===== config.mk =====
export PLATFORM = asap7
export DESIGN_NAME = slon5_scan_rx
export DESIGN_NICKNAME = d
export VERILOG_FILES = /design/src/rtl/slon5_pkg.sv /design/src/rtl/slon5_settle_cnt.sv /design/src/rtl/slon5_scan_rx.sv
export SDC_FILE = /design/constraint.sdc
export NUM_CORES = 1
export LEC_CHECK = 0
export BUFFER_PORTS_ARGS = -buffer_cell BUFx2_ASAP7_75t_R
export CAP_MARGIN = 20
export CORE_ASPECT_RATIO = 0.75
export CORE_MARGIN = 1.5
export CORE_UTILIZATION = 45
export CORNER = WC
export CTS_CLUSTER_SIZE = 12
export DETAILED_ROUTE_END_ITERATION = 8
export MAX_ROUTING_LAYER = M5
export PLACE_DENSITY = 0.65
export SLEW_MARGIN = 0
export SYNTH_ARGS = -nofsm -noshare
export SYNTH_HDL_FRONTEND = slang
export SYNTH_SLANG_ARGS = --single-unit

===== constraint.sdc =====
# times in ps, capacitances in fF
create_clock -name ref_clk -period 505 [get_ports ref_clk]
set_input_delay 50.5 -clock ref_clk [delete_from_list [all_inputs] [get_ports ref_clk]]
set_output_delay 50.5 -clock ref_clk [all_outputs]
set_load 3 [all_outputs]

===== src/rtl/slon5_pkg.sv =====
// Shared definitions for the slon5 display scan path: segment glyph table,
// decoder and receive FSM states.
package slon5_pkg;

    localparam int SEG_W = 8;
    typedef logic [SEG_W-1:0] Seg_t;

    // gfedcba glyphs for hex 0..F; the encoder indexes the same table
    localparam logic [6:0] SegTable [16] = '{
        7'h3F, 7'h06, 7'h5B, 7'h4F, 7'h66, 7'h6D, 7'h7D, 7'h07,
        7'h7F, 7'h6F, 7'h77, 7'h7C, 7'h39, 7'h5E, 7'h79, 7'h71
    };

    typedef enum logic [1:0] {SYNC, COLLECT, DONE} ScanRxState_t;

    // Returns {illegal, nibble}; unknown glyphs decode to nibble 0
    function automatic logic [4:0] seg2hex(input logic [6:0] seg);
        logic [4:0] res;
        res = 5'b1_0000;
        for (int i = 0; i < 16; i++)
            if (seg == SegTable[i]) res = {1'b0, 4'(i)};
        return res;
    endfunction

endpackage


===== src/rtl/slon5_settle_cnt.sv =====
// Input register plus stable-sample counter; pulses accept once when a
// {dnum,dout} pair has been seen SETTLE_CYCLES consecutive times.
module slon5_settle_cnt #(
    parameter int IW            = 2,
    parameter int SW            = 8,
    parameter int SETTLE_CYCLES = 4
) (
    input  logic          clk,
    input  logic          rst,
    input  logic [IW-1:0] i_dnum,
    input  logic [SW-1:0] i_dout,
    output logic [IW-1:0] o_dnum,
    output logic [SW-1:0] o_dout,
    output logic          o_accept
);
    import slon5_pkg::*;

    localparam int            CW  = $clog2(SETTLE_CYCLES + 1);
    localparam logic [CW-1:0] SAT = CW'(SETTLE_CYCLES);

    logic [IW-1:0] r_dnum;
    logic [SW-1:0] r_dout;
    logic [CW-1:0] r_cnt;
    logic          r_accept;
    logic          w_changed;
    logic [CW-1:0] w_cnt_nxt;

    // The count tracks the value being loaded into the input register, so it
    // is aligned with r_dnum/r_dout and accept coincides with the settled value.
    always_comb begin
        w_changed = {i_dnum, i_dout} != {r_dnum, r_dout};
        if (w_changed)
            w_cnt_nxt = CW'(1);
        else if (r_cnt == SAT)
            w_cnt_nxt = r_cnt;
        else
            w_cnt_nxt = r_cnt + CW'(1);
    end

    always_ff @(posedge clk) begin
        if (rst) begin
            r_dnum   <= '0;
            r_dout   <= '0;
            r_cnt    <= '0;
            r_accept <= 1'b0;
        end else begin
            r_dnum   <= i_dnum;
            r_dout   <= i_dout;
            r_cnt    <= w_cnt_nxt;
            r_accept <= (w_cnt_nxt == SAT) && (w_changed || r_cnt != SAT);
        end
    end

    assign o_dnum   = r_dnum;
    assign o_dout   = r_dout;
    assign o_accept = r_accept;

endmodule


===== src/rtl/slon5_scan_rx.sv =====
// slon5 scan receiver: decodes settled digit patterns and reassembles a full
// display frame, flagging scan-order violations.
module slon5_scan_rx #(
    parameter int DIGIT_NUM     = 4,
    parameter int SEG_WIDTH     = 8,
    parameter int SETTLE_CYCLES = 4
) (
    input  logic                         ref_clk,
    input  logic                         rst,
    input  logic [SEG_WIDTH-1:0]         dout_in,
    input  logic [$clog2(DIGIT_NUM)-1:0] dnum_in,
    output logic [4*DIGIT_NUM-1:0]       frame_data,
    output logic [DIGIT_NUM-1:0]         frame_dp,
    output logic                         frame_valid,
    output logic                         frame_err,
    output logic [DIGIT_NUM-1:0]         seg_err
);
    import slon5_pkg::*;

    localparam int            IW   = $clog2(DIGIT_NUM);
    localparam logic [IW-1:0] LAST = IW'(DIGIT_NUM - 1);

    logic [IW-1:0]        w_dnum;
    logic [SEG_WIDTH-1:0] w_dout;
    logic                 w_accept;
    logic [4:0]           w_dec;
    logic [IW-1:0]        w_held;

    ScanRxState_t r_state, w_state_nxt;
    logic [IW-1:0] r_exp, w_exp_nxt;
    logic          w_cap, w_err, w_done;

    logic [DIGIT_NUM-1:0][3:0] r_sh_nib, r_frame_data;
    logic [DIGIT_NUM-1:0]      r_sh_dp, r_sh_ill, r_frame_dp, r_seg_err;
    logic                      r_valid, r_err;

    slon5_settle_cnt #(
        .IW(IW), .SW(SEG_WIDTH), .SETTLE_CYCLES(SETTLE_CYCLES)
    ) u_settle (
        .clk(ref_clk), .rst(rst),
        .i_dnum(dnum_in), .i_dout(dout_in),
        .o_dnum(w_dnum), .o_dout(w_dout), .o_accept(w_accept)
    );

    assign w_dec  = seg2hex(w_dout[6:0]);
    assign w_held = (r_exp == '0) ? LAST : r_exp - IW'(1);

    always_comb begin
        w_state_nxt = r_state;
        w_exp_nxt   = r_exp;
        w_cap       = 1'b0;
        w_err       = 1'b0;
        w_done      = 1'b0;
        case (r_state)
            SYNC: begin
                if (w_accept && w_dnum == '0) begin
                    w_cap       = 1'b1;
                    w_exp_nxt   = IW'(1);
                    w_state_nxt = COLLECT;
                end
            end
            COLLECT: begin
                if (w_dnum != w_held && w_dnum != r_exp) begin
                    w_err       = 1'b1;
                    w_state_nxt = SYNC;
                end else if (w_accept && w_dnum == r_exp) begin
                    w_cap = 1'b1;
                    if (r_exp == LAST)
                        w_state_nxt = DONE;
                    else
                        w_exp_nxt = r_exp + IW'(1);
                end
            end
            DONE: begin
                // digit 0 may already settle here when SETTLE_CYCLES is 1
                w_done      = 1'b1;
                w_state_nxt = COLLECT;
                w_exp_nxt   = '0;
                if (w_accept && w_dnum == '0) begin
                    w_cap     = 1'b1;
                    w_exp_nxt = IW'(1);
                end
            end
            default: w_state_nxt = SYNC;
        endcase
    end

    always_ff @(posedge ref_clk) begin
        if (rst) begin
            r_state      <= SYNC;
            r_exp        <= '0;
            r_sh_nib     <= '0;
            r_sh_dp      <= '0;
            r_sh_ill     <= '0;
            r_frame_data <= '0;
            r_frame_dp   <= '0;
            r_seg_err    <= '0;
            r_valid      <= 1'b0;
            r_err        <= 1'b0;
        end else begin
            r_state <= w_state_nxt;
            r_exp   <= w_exp_nxt;
            r_valid <= w_done;
            r_err   <= w_err;
            if (w_cap) begin
                r_sh_nib[w_dnum] <= w_dec[3:0];
                r_sh_dp[w_dnum]  <= w_dout[7];
                r_sh_ill[w_dnum] <= w_dec[4];
            end
            if (w_done) begin
                r_frame_data <= r_sh_nib;
                r_frame_dp   <= r_sh_dp;
                r_seg_err    <= r_sh_ill;
            end
        end
    end

    assign frame_data  = r_frame_data;
    assign frame_dp    = r_frame_dp;
    assign seg_err     = r_seg_err;
    assign frame_valid = r_valid;
    assign frame_err   = r_err;

endmodule


* Word level (Yosys, flattened, before mapping)
Index checks and enable logic that the tools add are counted.
** Word-level totals
- Bits in registers :: 68
- Input bits :: 12
- Word-level logic and storage cells :: 114
** Operators by class
- $add $sub $neg :: 3
- $lt $le $gt $ge :: 2
- Equality and inequality tests :: 32
- Muxes and demuxes :: 42
- Bitwise logic cells :: 1
- Reduce and logical (&&, ||, !) cells :: 14
** Operator list (number)
- equality test 7 bit (second input constant) :: 12
- 2-to-1 mux 5 bit :: 16
- bitwise mux 16 bit :: 1
- 2-to-1 mux 2 bit :: 8
- equality test 7 x 3 -> 1 bit (second input constant) :: 2
- equality test 7 x 6 -> 1 bit (second input constant) :: 2
- one-hot mux 2 bit (3 select lines) :: 2
- inequality test 10 bit :: 1
- inequality test 3 bit (second input constant) :: 3
- bitwise mux 4 bit :: 2
- demux 4 bit (select 2 bit) :: 1
- inequality test 2 bit (second input constant) :: 4
- 2-to-1 mux 1 bit :: 7
- equality test 3 bit (second input constant) :: 2
- zero test 2 bit :: 3
- 2-to-1 mux 3 bit :: 2
- logical AND 1 bit :: 5
- AND reduction 5 bit :: 1
- equality test 2 bit (second input constant) :: 2
- 2-to-1 mux 4 bit :: 1
- inequality test 2 bit :: 2
- OR reduction 2 bit :: 2
- adder 3 x 1 -> 3 bit (second input constant) :: 1
- less-than comparator 2 x 3 -> 1 bit (second input constant) :: 1
- 11 further kinds :: 11

* Depth between registers and ports, before layout
- Depth in word-level cells :: 18
- Depth in mapped cells :: 8
- Depth with buffers taken out :: 5

* Cells and area by module
A second synthesis with hierarchy kept.
** Unflattened totals
- Cell total of the unflattened synthesis :: 405
- Area total of the unflattened synthesis :: 52.371 sq um
** By module, submodules not included
- slon5_scan_rx :: instances 1, cells each 344, area each 43.711 sq um
- slon5_settle_cnt :: instances 1, cells each 61, area each 8.661 sq um

* Worst setup path after synthesis
Ideal clock, no wire load.
- Path type :: register to register
- Start point :: register u_settle.r_dnum[1] (netlist: u_settle.o_dnum[1])
- End point :: register r_sh_dp[3]
- Library setup time :: 26.8 ps
- Data arrival time :: 424.5 ps
- Slack :: 53.6 ps
- Stages on the path, launching flop included :: 9
- Buffers on the path :: 3
- Path through :: DFFHQNx1 -> BUFx6f -> XOR2x1 -> OR5x2 -> OR3x1 -> BUFx6f -> NAND2x1 -> OA211x2 -> BUFx6f
** On the way
- Cells in the longest elaborated chain, start to end :: 5
- Elaborated cells on any way between the ends :: 17
- Those cells by class :: order compare: 2; eq/ne: 3; mux: 7; reduce/logical: 5
** Ends and longest elaborated chain
- start, declared :: line slon5_settle_cnt.sv:21 : logic [IW-1:0] r_dnum;
- start signal, assigned :: line slon5_settle_cnt.sv:47 : r_dnum <= i_dnum;
- less-than comparator 2 x 3 -> 1 bit (not written as such) (tied with other cells) :: line slon5_scan_rx.sv:107 : r_sh_dp[w_dnum] <= w_dout[7];
- logical AND 1 bit (on tied branches) :: line slon5_scan_rx.sv:107, slon5_scan_rx.sv:66
- 2-to-1 mux 1 bit (on tied branches) :: line slon5_scan_rx.sv:107, slon5_scan_rx.sv:66
- demux 1 bit (select 2 bit) or 2-to-1 mux 1 bit (tied branches) :: line slon5_scan_rx.sv:107, slon5_scan_rx.sv:63
- bitwise mux 4 bit or one-hot mux 1 bit (2 select lines) (tied branches) :: line slon5_scan_rx.sv:107, slon5_scan_rx.sv:54
- end signal, assigned by index :: line slon5_scan_rx.sv:107
- end, declared :: line slon5_scan_rx.sv:34 : logic [DIGIT_NUM-1:0] r_sh_dp, r_sh_ill, r_frame_dp, r_seg_err;
Parallel ways exist; a longest one is shown, timed or not.
A chain may end at the register's enable or synchronous reset.

* Worst setup path after layout
- Start point :: register r_exp[1]
- End point :: register r_sh_nib[8] (netlist bit)
** On the way
- Cells in the longest elaborated chain, start to end :: 6
- Elaborated cells on any way between the ends :: 11
- Those cells by class :: add/sub: 1; eq/ne: 3; mux: 4; reduce/logical: 3
** Ends and longest elaborated chain
- start, declared :: line slon5_scan_rx.sv:30 : logic [IW-1:0] r_exp, w_exp_nxt;
- start signal, assigned :: line slon5_scan_rx.sv:102 : r_exp <= w_exp_nxt;
- subtractor 2 x 1 -> 2 bit or zero test 2 bit (tied branches) :: line slon5_scan_rx.sv:46 : assign w_held = (r_exp == '0) ? LAST : r_exp - IW'(1);
- 2-to-1 mux 2 bit :: line slon5_scan_rx.sv:46
- inequality test 2 bit :: line slon5_scan_rx.sv:63 : if (w_dnum != w_held && w_dnum != r_exp) begin
- logical AND 1 bit :: line slon5_scan_rx.sv:63
- 2-to-1 mux 1 bit * :: line slon5_scan_rx.sv:63
- one-hot mux 1 bit (2 select lines) * :: line slon5_scan_rx.sv:54 : case (r_state)
- end signal, assigned by index :: line slon5_scan_rx.sv:106 : r_sh_nib[w_dnum] <= w_dec[3:0];
- end, declared :: line slon5_scan_rx.sv:33 : logic [DIGIT_NUM-1:0][3:0] r_sh_nib, r_frame_data;
Mark *: on every way between the ends. The rest lies on a longest branch, timed or not.

==> metrics.yaml <==
floorplan:
  die_area_um2: 183
  core_area_um2: 108
  initial_utilization: 0.462
  fp-row-count: 33
  io_pins: 38
  die-width_um: 15.1
  dieHeight_um: 12.1
synthesis:
  ys_warn_count: 1
  ys_ff_latch: 68
  synth_comb_area_leader: "simple AND/OR/NAND/NOR gates"
  yosysTopAreaCellShare: 0.398
  synthAdderAreaFrac: 0
  synthSimpleGateAreaFrac: 0.226
  syn_nets: 403
  synthArstFlopShare: 0
  synth_area_leaders: "DFFHQNx1, OA211x2, NAND2x1"
  seq_area_frac_synth: 0.398
  netlist_instances: 391
  synthXorXnorAreaFrac: 0.0489
  syn-cell-area_um2: 49.8
  synthFlopType: "DFFHQNx1"
  synth.avg_cell_area_um2: 0.127
  synth-compound-area-share: 0.165
  yosys.area.top_type: "DFFHQNx1"
  yosysUniqueCellTypes: 31
critical_path:
  r2r_start: "r_exp[1]$_SDFFE_PP0P_"
  crit_fanout: 11
  path_class: "flip-flop to flip-flop"
  cp-start-kind: "flip-flop"
  crit_path_cell_trace: "XOR2x1 -> OR5x2 -> OR3x1 -> NAND2x1 -> OA211x2"
  startpoint: "r_exp[1]$_SDFFE_PP0P_"
  required_ps: 577
  cp_slowest_stage_delay_ps: 109
  critical_path_buf_inv_count: 0
  worstPathArrival_ps: 528
  critPathSlowestCell: "DFFHQNx1"
  crit_family: "simple AND/OR/NAND/NOR gates"
  cp-end-kind: "flip-flop"
grt:
  top_usage_layer: "M2"
  grt_pass1_vias: 2901
  grtUsagem4: 0.0241
  grt_pass1_wl_mm: 1.33
  m2_usage: 0.134
  globalRouteOverflowTotal: 0
  grt.m3_usage: 0.0949
  grt_max_degree: 60
  track_usage: 0.0714
cts:
  clock-sinks: 68
  cts_setup_buffers: 0
  cts-root-buf: "BUFx4"
  path_clk_slew_ps: 33
  insertion_delay_ps: 93
  htree_levels: 3
  ctsResizeCount: 0
  numCtsBuffers: 9
  cts_tree: "built"
  cts_buffer_depth: 2
power_and_ir_drop:
  p_clk_frac: 0.496
  power_mw: 0.282
  p_int_mw: 0.226
  p_leak_nw: 723
  powerDensity_mw_per_mm2: 5280
  p_sw_mw: 0.0551
  swShare: 0.196
  power.share.sequential: 0.455
  comb_power_share: 0.050
  ir_drop_uv: 1870
timing:
  drv_slew: 0
  fin_skew_ps: 6.42
  fmax_mhz: 2190
  fin_crit_sh: 0.904
  setup_tns_ps: 0
  worst_slew_pin_slew_ps: 268
  finalSetupViolations: 0
  rsz0062_at_grt: "no"
  finalCriticalPeriod_ps: 456
  slew_headroom: 0.161
  setup_ws_ps: 48.7
  final_hold_viol_count: 0
layout:
  drive_above_1_share: 0.395
  stdcell_count: 466
  finalCoreUtilization: 0.495
  syn_to_final_growth_pct: 7.15
  num-nets-final: 407
  diodes: 0
routing:
  first_iter_violations: 88
  drc: 0
  wl_um: 801
  post_drt_wl_per_cell_um: 1.72
  drtPass1Iterations: 3
  antenna_left: 0
  dr_total_vias: 3065
  routed_via_density: 6.58
placed_design:
  place_hpwl_um: 576
  numPlacedInstances: 439
  gp_congestion: 0.523
  pre_cts_slack_ps: 48.9
  io_buffers: 37
hold_path:
  min_path_type: "input pin to flip-flop"
  worstHoldStart: "dnum_in[0]"
status:
  status: "finished, final reports clean"
job:
  maxCapViolCount: 0
[registers in the layout, indices dropped and copies added, names as in the netlist]
register,count
u_settle.r_cnt,3
u_settle.o_dnum,2
frame_dp,4
u_settle.o_dout,8
frame_valid,1
u_settle.o_accept,1
r_sh_dp,4
r_sh_ill,4
frame_err,1
r_sh_nib,16
seg_err,4
frame_data,16
r_state,2
r_exp,2
[power groups by stage]
stage,sequential (mW),combinational (mW),clock (mW)
after CTS,0.128,0.0140,0.141
final,0.128,0.0140,0.140
after floorplan,0.131,0.0126,0
after global placement,0.133,0.0127,0
after detailed placement,0.133,0.0128,0
after global routing,0.128,0.0146,0.145
[through the flow]
| stage | hold WS, ps | area, µm² |
|---|---|---|
| after floorplan | 60.1 | 49.8 |
| after global placement | 89.7 | 49.5 |
| after detailed placement | 90.2 | 49.5 |
| after CTS | 14.1 | 53.3 |
| after global routing | 9.75 | 53.3 |
| final | 15.3 | 53.3 |
[cells in the mapped netlist (2+ instances only)]
master / number
OR4x1: 7
OA21x2: 9
OR3x1: 11
BUFx2: 45
NOR3x1: 3
XNOR2x2: 12
BUFx4f: 2
INVx1: 52
AND3x1: 9
AND4x1: 7
AND2x2: 16
OR5x2: 2
NOR2x1: 11
OR5x1: 3
BUFx3: 7
BUFx6f: 11
AOI21x1: 2
AO21x1: 15
NAND2x1: 41
OA211x2: 39
AOI211x1: 3
XOR2x1: 2
DFFHQNx1: 68
AND5x1: 7
[cells by family (layout without fill, tap and decap cells)]
group	count (synthesis)	count (layout)
simple gates	119	119
buf+inv	117	126
compound gates	72	72
flops	68	68
xor+xnor	15	15
[layer usage]
| metal | share of wire | routed length (µm) |
|---|---|---|
| M2 | 0.47 | 377 |
| M5 | 0.030 | 24 |
| M6 | 0 | 0 |
| M4 | 0.065 | 52 |
| M7 | 0 | 0 |
| M3 | 0.43 | 346 |
[worst register-to-register path, delay by kind of cell (launching register included)]
family	cells	stage delay (ps)
simple gates	3	232
xor+xnor	1	53
flops	1	109
compound gates	1	44
[placed cells by master, fill, tap and decap left out, types with 4 or more instances in the layout]
master and count:
OA211x2 39, INVx1 51, AND3x1 9, OR3x1 11
BUFx24 4, AND5x1 7, AND2x2 16, NAND2x1 41
BUFx4 9, NOR2x1 11, AND4x1 7, AO21x1 15
OA21x2 9, DFFHQNx1 68, BUFx2 56, OR4x1 7
XNOR2x2 12
[final timing paths]
check                                        to  slack [ps]  depth (start not counted)
setup / recovery       r_sh_nib[8]$_SDFFE_PP0P_          49                          5
hold / removal    u_settle.o_dnum[0]$_SDFF_PP0_          15                          3
setup reg to reg       r_sh_nib[8]$_SDFFE_PP0P_          49                          5
hold reg to reg    u_settle.o_accept$_SDFF_PP0_          96                          1
[layout make-up]
type / count / area (µm²)
well taps: 66 / 1.92
multi-input cells: 206 / 21.9
flip-flops and latches: 68 / 19.8
inverters: 52 / 2.29
clock inverters: 1 / 0.0729
repair buffers: 58 / 4.37
fillers: 554 / 54.5
clock buffers: 15 / 2.90
[repair_timing]
item	in CTS	in global routing
hold buffers	11	0
endpoints found under the hold margin	12	0
setup endpoints to repair	0	0
Note: power is estimated with default switching activity, not from simulation.
